`src/rtl/servo_frame_scheduler.sv`:
```
// servo_frame_scheduler
// Multi-channel PPM-style servo pulse scheduler. One tick divider and one
// width timer are shared by all channels; channels fire back-to-back at the
// start of each fixed-length frame. Positions are written into shadow
// registers and copied atomically into the active set at each frame start.
module servo_frame_scheduler #(
    parameter int NUM_CH      = 4,
    parameter int TICK_DIV    = 39,
    parameter int MIN_TICKS   = 256,
    parameter int FRAME_TICKS = 5120
) (
    input  logic              clk,
    input  logic              rst_n,
    input  logic              enable,
    input  logic              wr_en,
    input  logic [2:0]        wr_ch,
    input  logic [7:0]        wr_data,
    output logic [NUM_CH-1:0] servo_out,
    output logic              frame_start,
    output logic [2:0]        active_ch,
    output logic              busy
);

    // Counter widths; the divider keeps at least one bit so TICK_DIV=1 works.
    localparam int DIV_W = (TICK_DIV > 1) ? $clog2(TICK_DIV) : 1;
    localparam int WID_W = $clog2(MIN_TICKS + 256);
    localparam int FRM_W = $clog2(FRAME_TICKS * TICK_DIV + 1);

    localparam logic [DIV_W-1:0] DIV_LAST = DIV_W'(TICK_DIV - 1);
    localparam logic [FRM_W-1:0] FRM_LAST = FRM_W'(FRAME_TICKS * TICK_DIV - 1);
    localparam logic [2:0]       LAST_CH  = 3'(NUM_CH - 1);

    localparam logic [1:0] S_IDLE  = 2'd0;
    localparam logic [1:0] S_LOAD  = 2'd1;
    localparam logic [1:0] S_PULSE = 2'd2;
    localparam logic [1:0] S_WAIT  = 2'd3;

    // All pulses must fit inside one frame, otherwise the schedule overruns.
    if ((NUM_CH < 1) || (NUM_CH > 8) || (TICK_DIV < 1) ||
        (NUM_CH * (MIN_TICKS + 255) >= FRAME_TICKS)) begin : g_bad_cfg
        $fatal(1, "servo_frame_scheduler: illegal parameter set");
    end

    logic [1:0]        state_q, state_d;
    logic [2:0]        ch_q, ch_d;
    logic [DIV_W-1:0]  div_q, div_d;
    logic [WID_W-1:0]  wid_q, wid_d;
    logic [FRM_W-1:0]  frm_q, frm_d;
    logic              load_en;

    logic [7:0]        shadow_q [NUM_CH];
    logic [7:0]        active_q [NUM_CH];

    logic [NUM_CH-1:0] servo_q, servo_d;
    logic              fs_q, fs_d;
    logic [2:0]        ach_q, ach_d;
    logic              busy_q, busy_d;

    logic [7:0]        cur_pos;
    logic [WID_W-1:0]  wid_last;
    logic              div_tc;
    logic              pulse_done;
    logic              frame_end;

    // Select the latched position of the channel currently being timed.
    always_comb begin
        cur_pos = '0;
        for (int i = 0; i < NUM_CH; i++) begin
            if (ch_q == 3'(i)) begin
                cur_pos = active_q[i];
            end
        end
    end

    assign wid_last   = WID_W'(MIN_TICKS) + WID_W'(cur_pos) - WID_W'(1);
    assign div_tc     = (div_q == DIV_LAST);
    assign pulse_done = div_tc && (wid_q == wid_last);
    assign frame_end  = (frm_q == FRM_LAST);

    // Sequencer next-state: frame counter value k-1 marks the k-th cycle of
    // the frame, the LOAD cycle being the first.
    always_comb begin
        state_d = state_q;
        ch_d    = ch_q;
        div_d   = div_q;
        wid_d   = wid_q;
        frm_d   = frm_q;
        load_en = 1'b0;
        case (state_q)
            S_IDLE: begin
                ch_d  = '0;
                div_d = '0;
                wid_d = '0;
                frm_d = '0;
                if (enable) begin
                    state_d = S_LOAD;
                end
            end
            S_LOAD: begin
                load_en = 1'b1;
                ch_d    = '0;
                div_d   = '0;
                wid_d   = '0;
                frm_d   = FRM_W'(1);
                state_d = S_PULSE;
            end
            S_PULSE: begin
                frm_d = frm_q + FRM_W'(1);
                if (div_tc) begin
                    div_d = '0;
                    wid_d = wid_q + WID_W'(1);
                end else begin
                    div_d = div_q + DIV_W'(1);
                end
                if (pulse_done) begin
                    wid_d = '0;
                    if (ch_q == LAST_CH) begin
                        ch_d = '0;
                        // With TICK_DIV=1 the last pulse may close the frame itself.
                        if (frame_end) begin
                            frm_d   = '0;
                            state_d = enable ? S_LOAD : S_IDLE;
                        end else begin
                            state_d = S_WAIT;
                        end
                    end else begin
                        ch_d = ch_q + 3'd1;
                    end
                end
            end
            S_WAIT: begin
                div_d = '0;
                wid_d = '0;
                frm_d = frm_q + FRM_W'(1);
                if (frame_end) begin
                    frm_d   = '0;
                    state_d = enable ? S_LOAD : S_IDLE;
                end
            end
            default: begin
                state_d = S_IDLE;
            end
        endcase
    end

    // Output decode from the next state so the pins come straight off flops.
    always_comb begin
        servo_d = '0;
        ach_d   = '0;
        if (state_d == S_PULSE) begin
            servo_d = NUM_CH'(1) << ch_d;
            ach_d   = ch_d;
        end
        fs_d   = (state_d == S_LOAD);
        busy_d = (state_d != S_IDLE);
    end

    // Sequencer state, shared counters and registered outputs.
    always_ff @(posedge clk or negedge rst_n) begin
        if (!rst_n) begin
            state_q <= S_IDLE;
            ch_q    <= '0;
            div_q   <= '0;
            wid_q   <= '0;
            frm_q   <= '0;
            servo_q <= '0;
            fs_q    <= 1'b0;
            ach_q   <= '0;
            busy_q  <= 1'b0;
        end else begin
            state_q <= state_d;
            ch_q    <= ch_d;
            div_q   <= div_d;
            wid_q   <= wid_d;
            frm_q   <= frm_d;
            servo_q <= servo_d;
            fs_q    <= fs_d;
            ach_q   <= ach_d;
            busy_q  <= busy_d;
        end
    end

    // Shadow positions; out-of-range channel indices match no register.
    always_ff @(posedge clk or negedge rst_n) begin
        if (!rst_n) begin
            for (int i = 0; i < NUM_CH; i++) begin
                shadow_q[i] <= '0;
            end
        end else if (wr_en) begin
            for (int i = 0; i < NUM_CH; i++) begin
                if (wr_ch == 3'(i)) begin
                    shadow_q[i] <= wr_data;
                end
            end
        end
    end

    // Active positions: snapshot of the pre-edge shadow set in LOAD.
    always_ff @(posedge clk or negedge rst_n) begin
        if (!rst_n) begin
            for (int i = 0; i < NUM_CH; i++) begin
                active_q[i] <= '0;
            end
        end else if (load_en) begin
            for (int i = 0; i < NUM_CH; i++) begin
                active_q[i] <= shadow_q[i];
            end
        end
    end

    assign servo_out   = servo_q;
    assign frame_start = fs_q;
    assign active_ch   = ach_q;
    assign busy        = busy_q;

endmodule

```
`config.mk`:
```
export PLATFORM = ihp-sg13g2
export DESIGN_NAME = servo_frame_scheduler
export DESIGN_NICKNAME = d
export VERILOG_FILES = /design/src/rtl/servo_frame_scheduler.sv
export SDC_FILE = /design/constraint.sdc
export NUM_CORES = 1
export LEC_CHECK = 0
export BUFFER_PORTS_ARGS = -buffer_cell sg13g2_buf_2
export CAP_MARGIN = 0
export CORE_UTILIZATION = 32
export CTS_CLUSTER_SIZE = 7
export DETAILED_ROUTE_END_ITERATION = 6
export SETUP_SLACK_MARGIN = 0.4
export SLEW_MARGIN = 5
export SYNTH_ARGS = -nofsm -noshare
export SYNTH_HDL_FRONTEND = slang
export SYNTH_SLANG_ARGS = --single-unit
```
`constraint.sdc`:
```
create_clock -name clk -period 2.2 [get_ports clk]
set_input_delay 0.44 -clock clk [delete_from_list [all_inputs] [get_ports clk]]
set_output_delay 0.44 -clock clk [all_outputs]
set_load 0.1 [all_outputs]
```
==> results of run 1 <==
[routing by layer]
metal	vias up	wire, µm	track usage [%]
Metal3	52	6850	7.76
Metal1	1877	-	-
Metal4	0	280	0.0801
Metal5	-	0	0
Metal2	1541	7380	11.0
[flip-flops by register name, indices dropped and copies added (netlist names)]
name and flops:
busy 1, frm_q 18, frame_start 1, servo_out 4, ch_q 3, div_q 6
active_q 32, shadow_q 32, state_q 2, wid_q 9, active_ch 3
[cells in the final DEF, fill, tap and decap left out, drive strengths merged]
master and count:
a21o 3, a21oi 14, a221oi 3, a22oi 3, and2 11, and3 7
and4 7, buf 116, dfrbpq 111, inv 11, mux2 70, mux4 8
nand2 25, nand2b 9, nand3 13, nand3b 6, nand4 12, nor2 50
nor2b 10, nor3 9, nor4 4, o21ai 6, or2 1, or3 3
or4 1, xnor2 19, xor2 15
[what timing repair did]
item                                    CTS  global route
endpoints found under the setup margin   27            27
pin swaps                                18             5
gates resized for setup                  17            10
setup buffers                            22             6
gates cloned                              0             0
[cell families (layout without fill, tap and decap cells)]
group,Yosys count,after routing,share of synthesized area [%]
buf+inv,45,127,4.44
mux,78,78,16.1
simple gates,168,168,15.6
compound gates,29,29,3.05
xor+xnor,34,34,5.06
flops,111,111,55.7
[synth_stat cells (all sizes together)]
| cell | n | share of area (%) |
|---|---|---|
| a21o | 3 | 0.41 |
| a21oi | 14 | 1.3 |
| a221oi | 3 | 0.45 |
| a22oi | 3 | 0.33 |
| and2 | 11 | 1.0 |
| and3 | 7 | 0.91 |
| and4 | 7 | 1.0 |
| buf | 35 | 3.9 |
| dfrbpq | 111 | 56 |
| inv | 10 | 0.56 |
| mux2 | 70 | 13 |
| mux4 | 8 | 3.1 |
| nand2 | 25 | 1.9 |
| nand2b | 9 | 0.84 |
| nand3 | 13 | 1.2 |
| nand3b | 6 | 0.78 |
| nand4 | 12 | 1.3 |
| nor2 | 50 | 3.7 |
| nor2b | 10 | 0.93 |
| nor3 | 9 | 0.84 |
| nor4 | 4 | 0.45 |
| o21ai | 6 | 0.56 |
| or2 | 1 | 0.093 |
| or3 | 3 | 0.39 |
| or4 | 1 | 0.15 |
| xnor2 | 19 | 2.8 |
| xor2 | 15 | 2.2 |
[through the flow]
step,instance area (µm²),power [µW],instances,setup slack (ns),hold slack [ns]
floorplan,9760,3540,465,0.390,0.299
detailed placement,9940,3680,501,0.0299,0.311
global route,11000,5480,547,0.233,0.318
global placement,9940,3650,501,0.104,0.310
finish,11000,5310,547,0.326,0.317
CTS,10900,5340,541,0.349,0.320
[area by class of cell]
cell class	count	area share [%]
Clock buffer	17	6.80
Timing Repair Buffer	99	7.58
Clock inverter	1	0.0494
Multi-Input combinational cell	309	35.7
Sequential cell	111	49.4
Inverter	10	0.494
[power by group through the flow]
stage	clock network [µW]	registers [µW]	logic, µW
2_1_floorplan	0	3210	325
3_3_place_gp	0	3240	406
3_5_place_dp	0	3250	423
4_1_cts	1660	3230	444
5_1_grt	1730	3250	498
6_report	1640	3220	447
[worst reg2reg max path, delay by kind of cell (launching register included)]
kind | cells | stage delay, ns
AND/OR/NAND/NOR | 5 | 0.78
multiplexers | 2 | 0.46
flip-flops | 1 | 0.26
AO/OA/AOI/OAI | 1 | 0.14
buffers and inverters | 1 | 0.10
[final timing paths]
| kind | endpoint | slack, ns | start | cells past startpoint |
|---|---|---|---|---|
| min in group asynchronous | shadow_q[3] | 0.55 | rst_n | 2 |
| max in group asynchronous | shadow_q[16] | 1.16 | rst_n | 4 |
| min | active_q[31] | 0.32 | active_q[31] | 1 |
| min reg2reg | active_q[31] | 0.32 | active_q[31] | 1 |
| max | servo_out[2] | 0.33 | ch_q[1] | 9 |
| max reg2reg | servo_out[2] | 0.33 | ch_q[1] | 9 |
==> metrics.txt, run 1 <==
# TYPE chip_impl_metric gauge
chip_impl_info{name="failed_checks",value="fanout limit"} 1
chip_impl_metric{name="postLayoutCoreUtil",unit="%"} 37.2
chip_impl_metric{name="critical_path.max_stage_delay",unit="ns"} 0.29
chip_impl_metric{name="core_area",unit="µm²"} 29600
chip_impl_metric{name="layout-drive-gt1-share",unit="%"} 12.6
chip_impl_metric{name="pin_count",unit=""} 24
chip_impl_metric{name="detailed_place_hpwl",unit="mm"} 10.9
chip_impl_metric{name="die_width",unit="µm"} 210
chip_impl_metric{name="grt_pass1_vias",unit=""} 3769
chip_impl_metric{name="setup_failing_eps_final",unit=""} 0
chip_impl_metric{name="post_synth_inst_count",unit=""} 465
chip_impl_metric{name="multi_input_area",unit="µm²"} 3930
chip_impl_metric{name="share_of_synthesized_area_occupied_by_flip_flops_and_latches",unit="%"} 55.7
chip_impl_metric{name="die_area",unit="µm²"} 43900
chip_impl_metric{name="crit_arrival",unit="ns"} 2.04
chip_impl_metric{name="num_vias",unit=""} 3470
chip_impl_metric{name="antenna_left",unit=""} 0
chip_impl_metric{name="worst_skew_pair.late_latency",unit="ns"} 0.30
chip_impl_metric{name="switching_power",unit="µW"} 880
chip_impl_metric{name="fanout_violations",unit=""} 1
chip_impl_info{name="worst_setup_path_start_kind",value="register"} 1
chip_impl_info{name="status",value="finished with violations"} 1
chip_impl_info{name="tritoncts",value="built"} 1
chip_impl_metric{name="avgRoutedWirePerCell",unit="µm"} 26.5
chip_impl_metric{name="share_comb_of_total_power",unit="%"} 8.4
chip_impl_metric{name="num_tap_cells",unit=""} 0
chip_impl_metric{name="post_route_skew",unit="ns"} 0.00400
chip_impl_metric{name="postSynthRegisterBits",unit=""} 111
chip_impl_metric{name="post_synth_instance_area",unit="µm²"} 9760
chip_impl_metric{name="syn-num-nets",unit=""} 480
chip_impl_metric{name="critical_path_maximum_fanout",unit=""} 8
chip_impl_metric{name="grt_antenna_before_repair",unit=""} 0
chip_impl_metric{name="cts.sinks",unit=""} 111
chip_impl_metric{name="grt_start_max_net_pins",unit=""} 17
chip_impl_metric{name="area_delta_synth_final",unit="%"} 12.9
chip_impl_info{name="cp_cell_sequence",value="mux4_1 > or3_1 > and3_1 > or3_1 > a221oi_1 > and4_2 > buf_1 > mux2_1 > nor3_2"} 1
chip_impl_info{name="path_delay_family",value="simple AND/OR/NAND/NOR gates"} 1
chip_impl_metric{name="gr-total-overflow",unit=""} 0
chip_impl_metric{name="first_pass_iters",unit=""} 4
chip_impl_metric{name="period_share",unit="%"} 85.2
chip_impl_info{name="kind_of_path_behind_the_tightest_hold_check",value="reg -> reg"} 1
chip_impl_metric{name="routed_wl",unit="mm"} 14.5
chip_impl_metric{name="power.density",unit="nW/µm²"} 482
chip_impl_metric{name="yosys.cell_types.count",unit=""} 33
chip_impl_metric{name="p_leak",unit="µW"} 1.23
chip_impl_metric{name="total_inserted_antenna_cells",unit=""} 0
chip_impl_metric{name="regArea",unit="µm²"} 5440
chip_impl_metric{name="share_clk_of_total_power",unit="%"} 30.8
chip_impl_metric{name="power.share.switching",unit="%"} 16.6
chip_impl_metric{name="cts_buffer_depth",unit=""} 2
chip_impl_info{name="grt_setup_unrepaired",value="yes"} 1
chip_impl_metric{name="core.rowCount",unit=""} 45
chip_impl_info{name="cpMostUsedCell",value="or3_1"} 1
chip_impl_metric{name="setup_total_negative_slack",unit="ns"} 0
chip_impl_metric{name="start_util",unit="%"} 32.9
chip_impl_info{name="clk_root_buffer_cell",value="buf_8"} 1
chip_impl_metric{name="timing.final.max_slew_violations",unit=""} 0
chip_impl_metric{name="p_int",unit="µW"} 4430
chip_impl_metric{name="weighted_congestion_reported_at_the_end_of_routability_driven_placement",unit=""} 0.477
chip_impl_metric{name="max_cap_viol_count",unit=""} 0
chip_impl_metric{name="final_period_minus_worst_setup_slack",unit="ns"} 1.87
chip_impl_metric{name="fill_cells",unit=""} 1802
chip_impl_metric{name="hold_viol_final",unit=""} 0
chip_impl_metric{name="timing.critical_path.required",unit="ns"} 2.37
chip_impl_metric{name="die_h",unit="µm"} 210
chip_impl_metric{name="clkTransAtPathRegs",unit="ns"} 0.03
chip_impl_metric{name="synthesis.yosys.warnings",unit=""} 1
chip_impl_metric{name="drt_drc_violations_left",unit=""} 0
chip_impl_metric{name="seq_power_share",unit="%"} 60.8
chip_impl_info{name="crit_path_top_delay_cell",value="mux4_1"} 1
chip_impl_metric{name="worst_slew_pin_slew",unit="ns"} 0.420
chip_impl_metric{name="grtUsageTotal",unit="%"} 4.62
chip_impl_metric{name="cts-buffers-inserted",unit=""} 17
chip_impl_metric{name="critical_path.n_buffers_inverters",unit=""} 1
chip_impl_info{name="timing.setup.critical_path_class",value="reg -> reg"} 1
chip_impl_metric{name="htreeDepth",unit=""} 4
chip_impl_metric{name="fmax",unit="GHz"} 0.534
chip_impl_metric{name="post_drt_via_cell_ratio",unit=""} 6.34
chip_impl_metric{name="worst_ir_drop_vdd",unit="mV"} 10.6
chip_impl_metric{name="portBuffers",unit=""} 23
chip_impl_metric{name="drt_first_iter_violations",unit=""} 196
chip_impl_metric{name="grt_first_pass_wirelength",unit="mm"} 23.9
chip_impl_info{name="worst_setup_path_end_kind",value="register"} 1
chip_impl_metric{name="slew-limit-headroom",unit="%"} 83.3
chip_impl_metric{name="cts_hold_buf",unit=""} 0
chip_impl_metric{name="syn_avg_cell_area",unit="µm²"} 21.0
chip_impl_metric{name="finish.net_count",unit=""} 563
(Power assumes the default switching activity.)
==> run 2, diff against run 1 <==
BUFFER_PORTS_ARGS = not set   (was -buffer_cell sg13g2_buf_2)
DONT_BUFFER_PORTS = 1   (was not set)
==> metrics.txt, run 2 (synthesized netlist as in run 1, its figures left out) <==
# TYPE chip_impl_metric gauge
chip_impl_metric{name="grt_start_max_net_pins",unit=""} 112
chip_impl_metric{name="p_int",unit="µW"} 4420
chip_impl_metric{name="worst_ir_drop_vdd",unit="mV"} 3.79
chip_impl_metric{name="portBuffers",unit=""} 0
chip_impl_metric{name="routed_wl",unit="mm"} 14.5
chip_impl_metric{name="grt_pass1_vias",unit=""} 3640
chip_impl_metric{name="worst_hold_margin",unit="ns"} 0.237
chip_impl_metric{name="regArea",unit="µm²"} 5440
chip_impl_metric{name="timing.final.max_slew_violations",unit=""} 0
chip_impl_info{name="worst_setup_path_start_kind",value="register"} 1
chip_impl_metric{name="detailed_place_hpwl",unit="mm"} 9.78
chip_impl_metric{name="setup_failing_eps_final",unit=""} 0
chip_impl_info{name="grt_setup_unrepaired",value="yes"} 1
chip_impl_metric{name="slew-limit-headroom",unit="%"} 82.6
chip_impl_metric{name="hold_viol_final",unit=""} 0
chip_impl_metric{name="share_clk_of_total_power",unit="%"} 31.2
chip_impl_metric{name="die_area",unit="µm²"} 43900
chip_impl_metric{name="area_delta_synth_final",unit="%"} 9.93
chip_impl_metric{name="worst_skew_pair.late_latency",unit="ns"} 0.30
chip_impl_metric{name="antenna_left",unit=""} 0
chip_impl_info{name="timing.critical_path.to",value="ch_q[0]"} 1
chip_impl_metric{name="multi_input_area",unit="µm²"} 3950
chip_impl_metric{name="drt_first_iter_violations",unit=""} 146
chip_impl_metric{name="core_area",unit="µm²"} 29600
chip_impl_metric{name="groute.layer.metal3.usage",unit="%"} 7.98
chip_impl_metric{name="grtUsageTotal",unit="%"} 4.56
chip_impl_info{name="mostFrequentLayoutCell",value="dfrbpq_1"} 1
chip_impl_metric{name="gr-total-overflow",unit=""} 0
chip_impl_metric{name="post_drt_via_cell_ratio",unit=""} 6.68
chip_impl_info{name="timing.setup.critical_path_class",value="reg -> reg"} 1
chip_impl_metric{name="seq_power_share",unit="%"} 61.4
chip_impl_metric{name="final_period_minus_worst_setup_slack",unit="ns"} 1.94
chip_impl_metric{name="worst_slew_pin_slew",unit="ns"} 0.437
chip_impl_metric{name="weighted_congestion_reported_at_the_end_of_routability_driven_placement",unit=""} 0.491
chip_impl_metric{name="period_share",unit="%"} 88.0
chip_impl_metric{name="grt_antenna_before_repair",unit=""} 0
chip_impl_info{name="critical_path.reg2reg.endpoint",value="ch_q[0]"} 1
chip_impl_metric{name="cts_buffer_depth",unit=""} 2
chip_impl_metric{name="r2r_cells",unit=""} 10
chip_impl_metric{name="setup_total_negative_slack",unit="ns"} 0
chip_impl_metric{name="core.rowCount",unit=""} 45
chip_impl_metric{name="power.share.switching",unit="%"} 16.5
chip_impl_metric{name="timing.critical_path.required",unit="ns"} 2.37
chip_impl_metric{name="grt_first_pass_wirelength",unit="mm"} 23.5
chip_impl_metric{name="dp.cells",unit=""} 461
chip_impl_metric{name="grtUsagemetal2",unit="%"} 10.1
chip_impl_info{name="mostFrequentLayoutCells",value="dfrbpq_1, mux2_1, buf_1, nor2_1, nand2_1"} 1
chip_impl_info{name="worst_setup_path_end_kind",value="register"} 1
chip_impl_info{name="failed_checks",value="fanout limit"} 1
chip_impl_metric{name="first_pass_iters",unit=""} 4
chip_impl_info{name="cp-startpoint",value="ch_q[1]"} 1
chip_impl_metric{name="reg2reg_setup_slack",unit="ns"} 0.26
chip_impl_metric{name="critical_path_maximum_fanout",unit=""} 6
chip_impl_metric{name="switching_power",unit="µW"} 870
chip_impl_metric{name="pin_count",unit=""} 24
chip_impl_metric{name="fmax",unit="GHz"} 0.517
chip_impl_metric{name="die_width",unit="µm"} 210
chip_impl_metric{name="fanout_violations",unit=""} 1
chip_impl_info{name="kind_of_path_behind_the_tightest_hold_check",value="in -> reg"} 1
chip_impl_info{name="status",value="finished with violations"} 1
chip_impl_metric{name="clkTransAtPathRegs",unit="ns"} 0.03
chip_impl_metric{name="total_inserted_antenna_cells",unit=""} 0
chip_impl_metric{name="cts.sinks",unit=""} 111
chip_impl_metric{name="cts-buffers-inserted",unit=""} 17
chip_impl_info{name="layout_top_registers",value="active_q: 32 flops, shadow_q: 32 flops, frm_q: 18 flops"} 1
chip_impl_metric{name="finish.net_count",unit=""} 527
chip_impl_metric{name="layout-drive-gt1-share",unit="%"} 8.81
chip_impl_metric{name="num_tap_cells",unit=""} 0
chip_impl_info{name="clk_root_buffer_cell",value="buf_8"} 1
chip_impl_metric{name="final-instance-count-excl-fill",unit=""} 511
chip_impl_metric{name="avgRoutedWirePerCell",unit="µm"} 28.3
chip_impl_metric{name="post_route_skew",unit="ns"} 0.0102
chip_impl_metric{name="max_cap_viol_count",unit=""} 0
chip_impl_metric{name="share_comb_of_total_power",unit="%"} 7.5
chip_impl_metric{name="power.density",unit="nW/µm²"} 493
chip_impl_info{name="grt_busiest_layer",value="Metal2"} 1
chip_impl_metric{name="p_leak",unit="µW"} 1.25
chip_impl_metric{name="crit_arrival",unit="ns"} 2.10
chip_impl_metric{name="grt.metal4_usage",unit="%"} 0.360
chip_impl_metric{name="num_vias",unit=""} 3411
chip_impl_metric{name="drt_drc_violations_left",unit=""} 0
chip_impl_metric{name="start_util",unit="%"} 32.9
chip_impl_metric{name="htreeDepth",unit=""} 4
chip_impl_metric{name="fill_cells",unit=""} 1802
chip_impl_info{name="tritoncts",value="built"} 1
chip_impl_metric{name="die_h",unit="µm"} 210
chip_impl_info{name="reg2reg_from",value="ch_q[1]"} 1
## run 2: area by class of cell
type | instances | area share (%)
clock buffers | 17 | 6.99
clock inverters | 1 | 0.0507
inverters | 10 | 0.524
multi-input cells | 309 | 36.8
flip-flops and latches | 111 | 50.7
repair buffers | 63 | 4.87
## run 2: power groups by stage
stage / logic (µW) / clock network [µW] / registers [µW]
2_1_floorplan: 325 / 0 / 3210
3_3_place_gp: 339 / 0 / 3260
3_5_place_dp: 353 / 0 / 3270
4_1_cts: 376 / 1670 / 3250
5_1_grt: 442 / 1740 / 3270
6_report: 395 / 1650 / 3240
## run 2: worst min path at each step
stage / startpoint / endpoint / slack, ns / cells past startpoint
2_1_floorplan: active_q[10] / active_q[10] / 0.30 / 1
3_3_place_gp: shadow_q[0] / active_q[0] / 0.31 / 1
3_5_place_dp: shadow_q[9] / active_q[9] / 0.31 / 1
4_1_cts: enable / frame_start / 0.22 / 1
5_1_grt: wr_data[6] / shadow_q[22] / 0.22 / 1
6_report: enable / frame_start / 0.24 / 1
## run 2: layer usage
layer | up-vias | wire [µm]
Metal5 | - | 0
Metal4 | 0 | 386
Metal3 | 56 | 6960
Metal2 | 1556 | 7110
Metal1 | 1799 | -
## run 2: critical path: stages (launching register included)
cell	delay [ns]
dfrbpq_2	0.24
mux4_1	0.28
buf_1	0.09
or3_1	0.19
and3_1	0.11
or3_1	0.14
a221oi_1	0.14
and4_2	0.25
buf_1	0.09
nor2b_2	0.10
mux2_1	0.19
## run 2: metrics by stage
step	total power, µW	setup slack, ns	util, %	area [µm²]
floorplan	3540	0.390	-	9760
global placement	3600	0.165	32.4	9600
detailed placement	3620	0.102	32.4	9610
CTS	5290	0.283	35.9	10600
global route	5450	0.135	36.2	10700
finish	5290	0.264	36.2	10700
## run 2: repair_timing
action	4_1_cts	5_1_grt
pin swaps	8	7
setup buffers	28	4
endpoints found under the hold margin	0	0
hold buffers	0	0
resized for setup	14	9
setup endpoints to repair	27	27
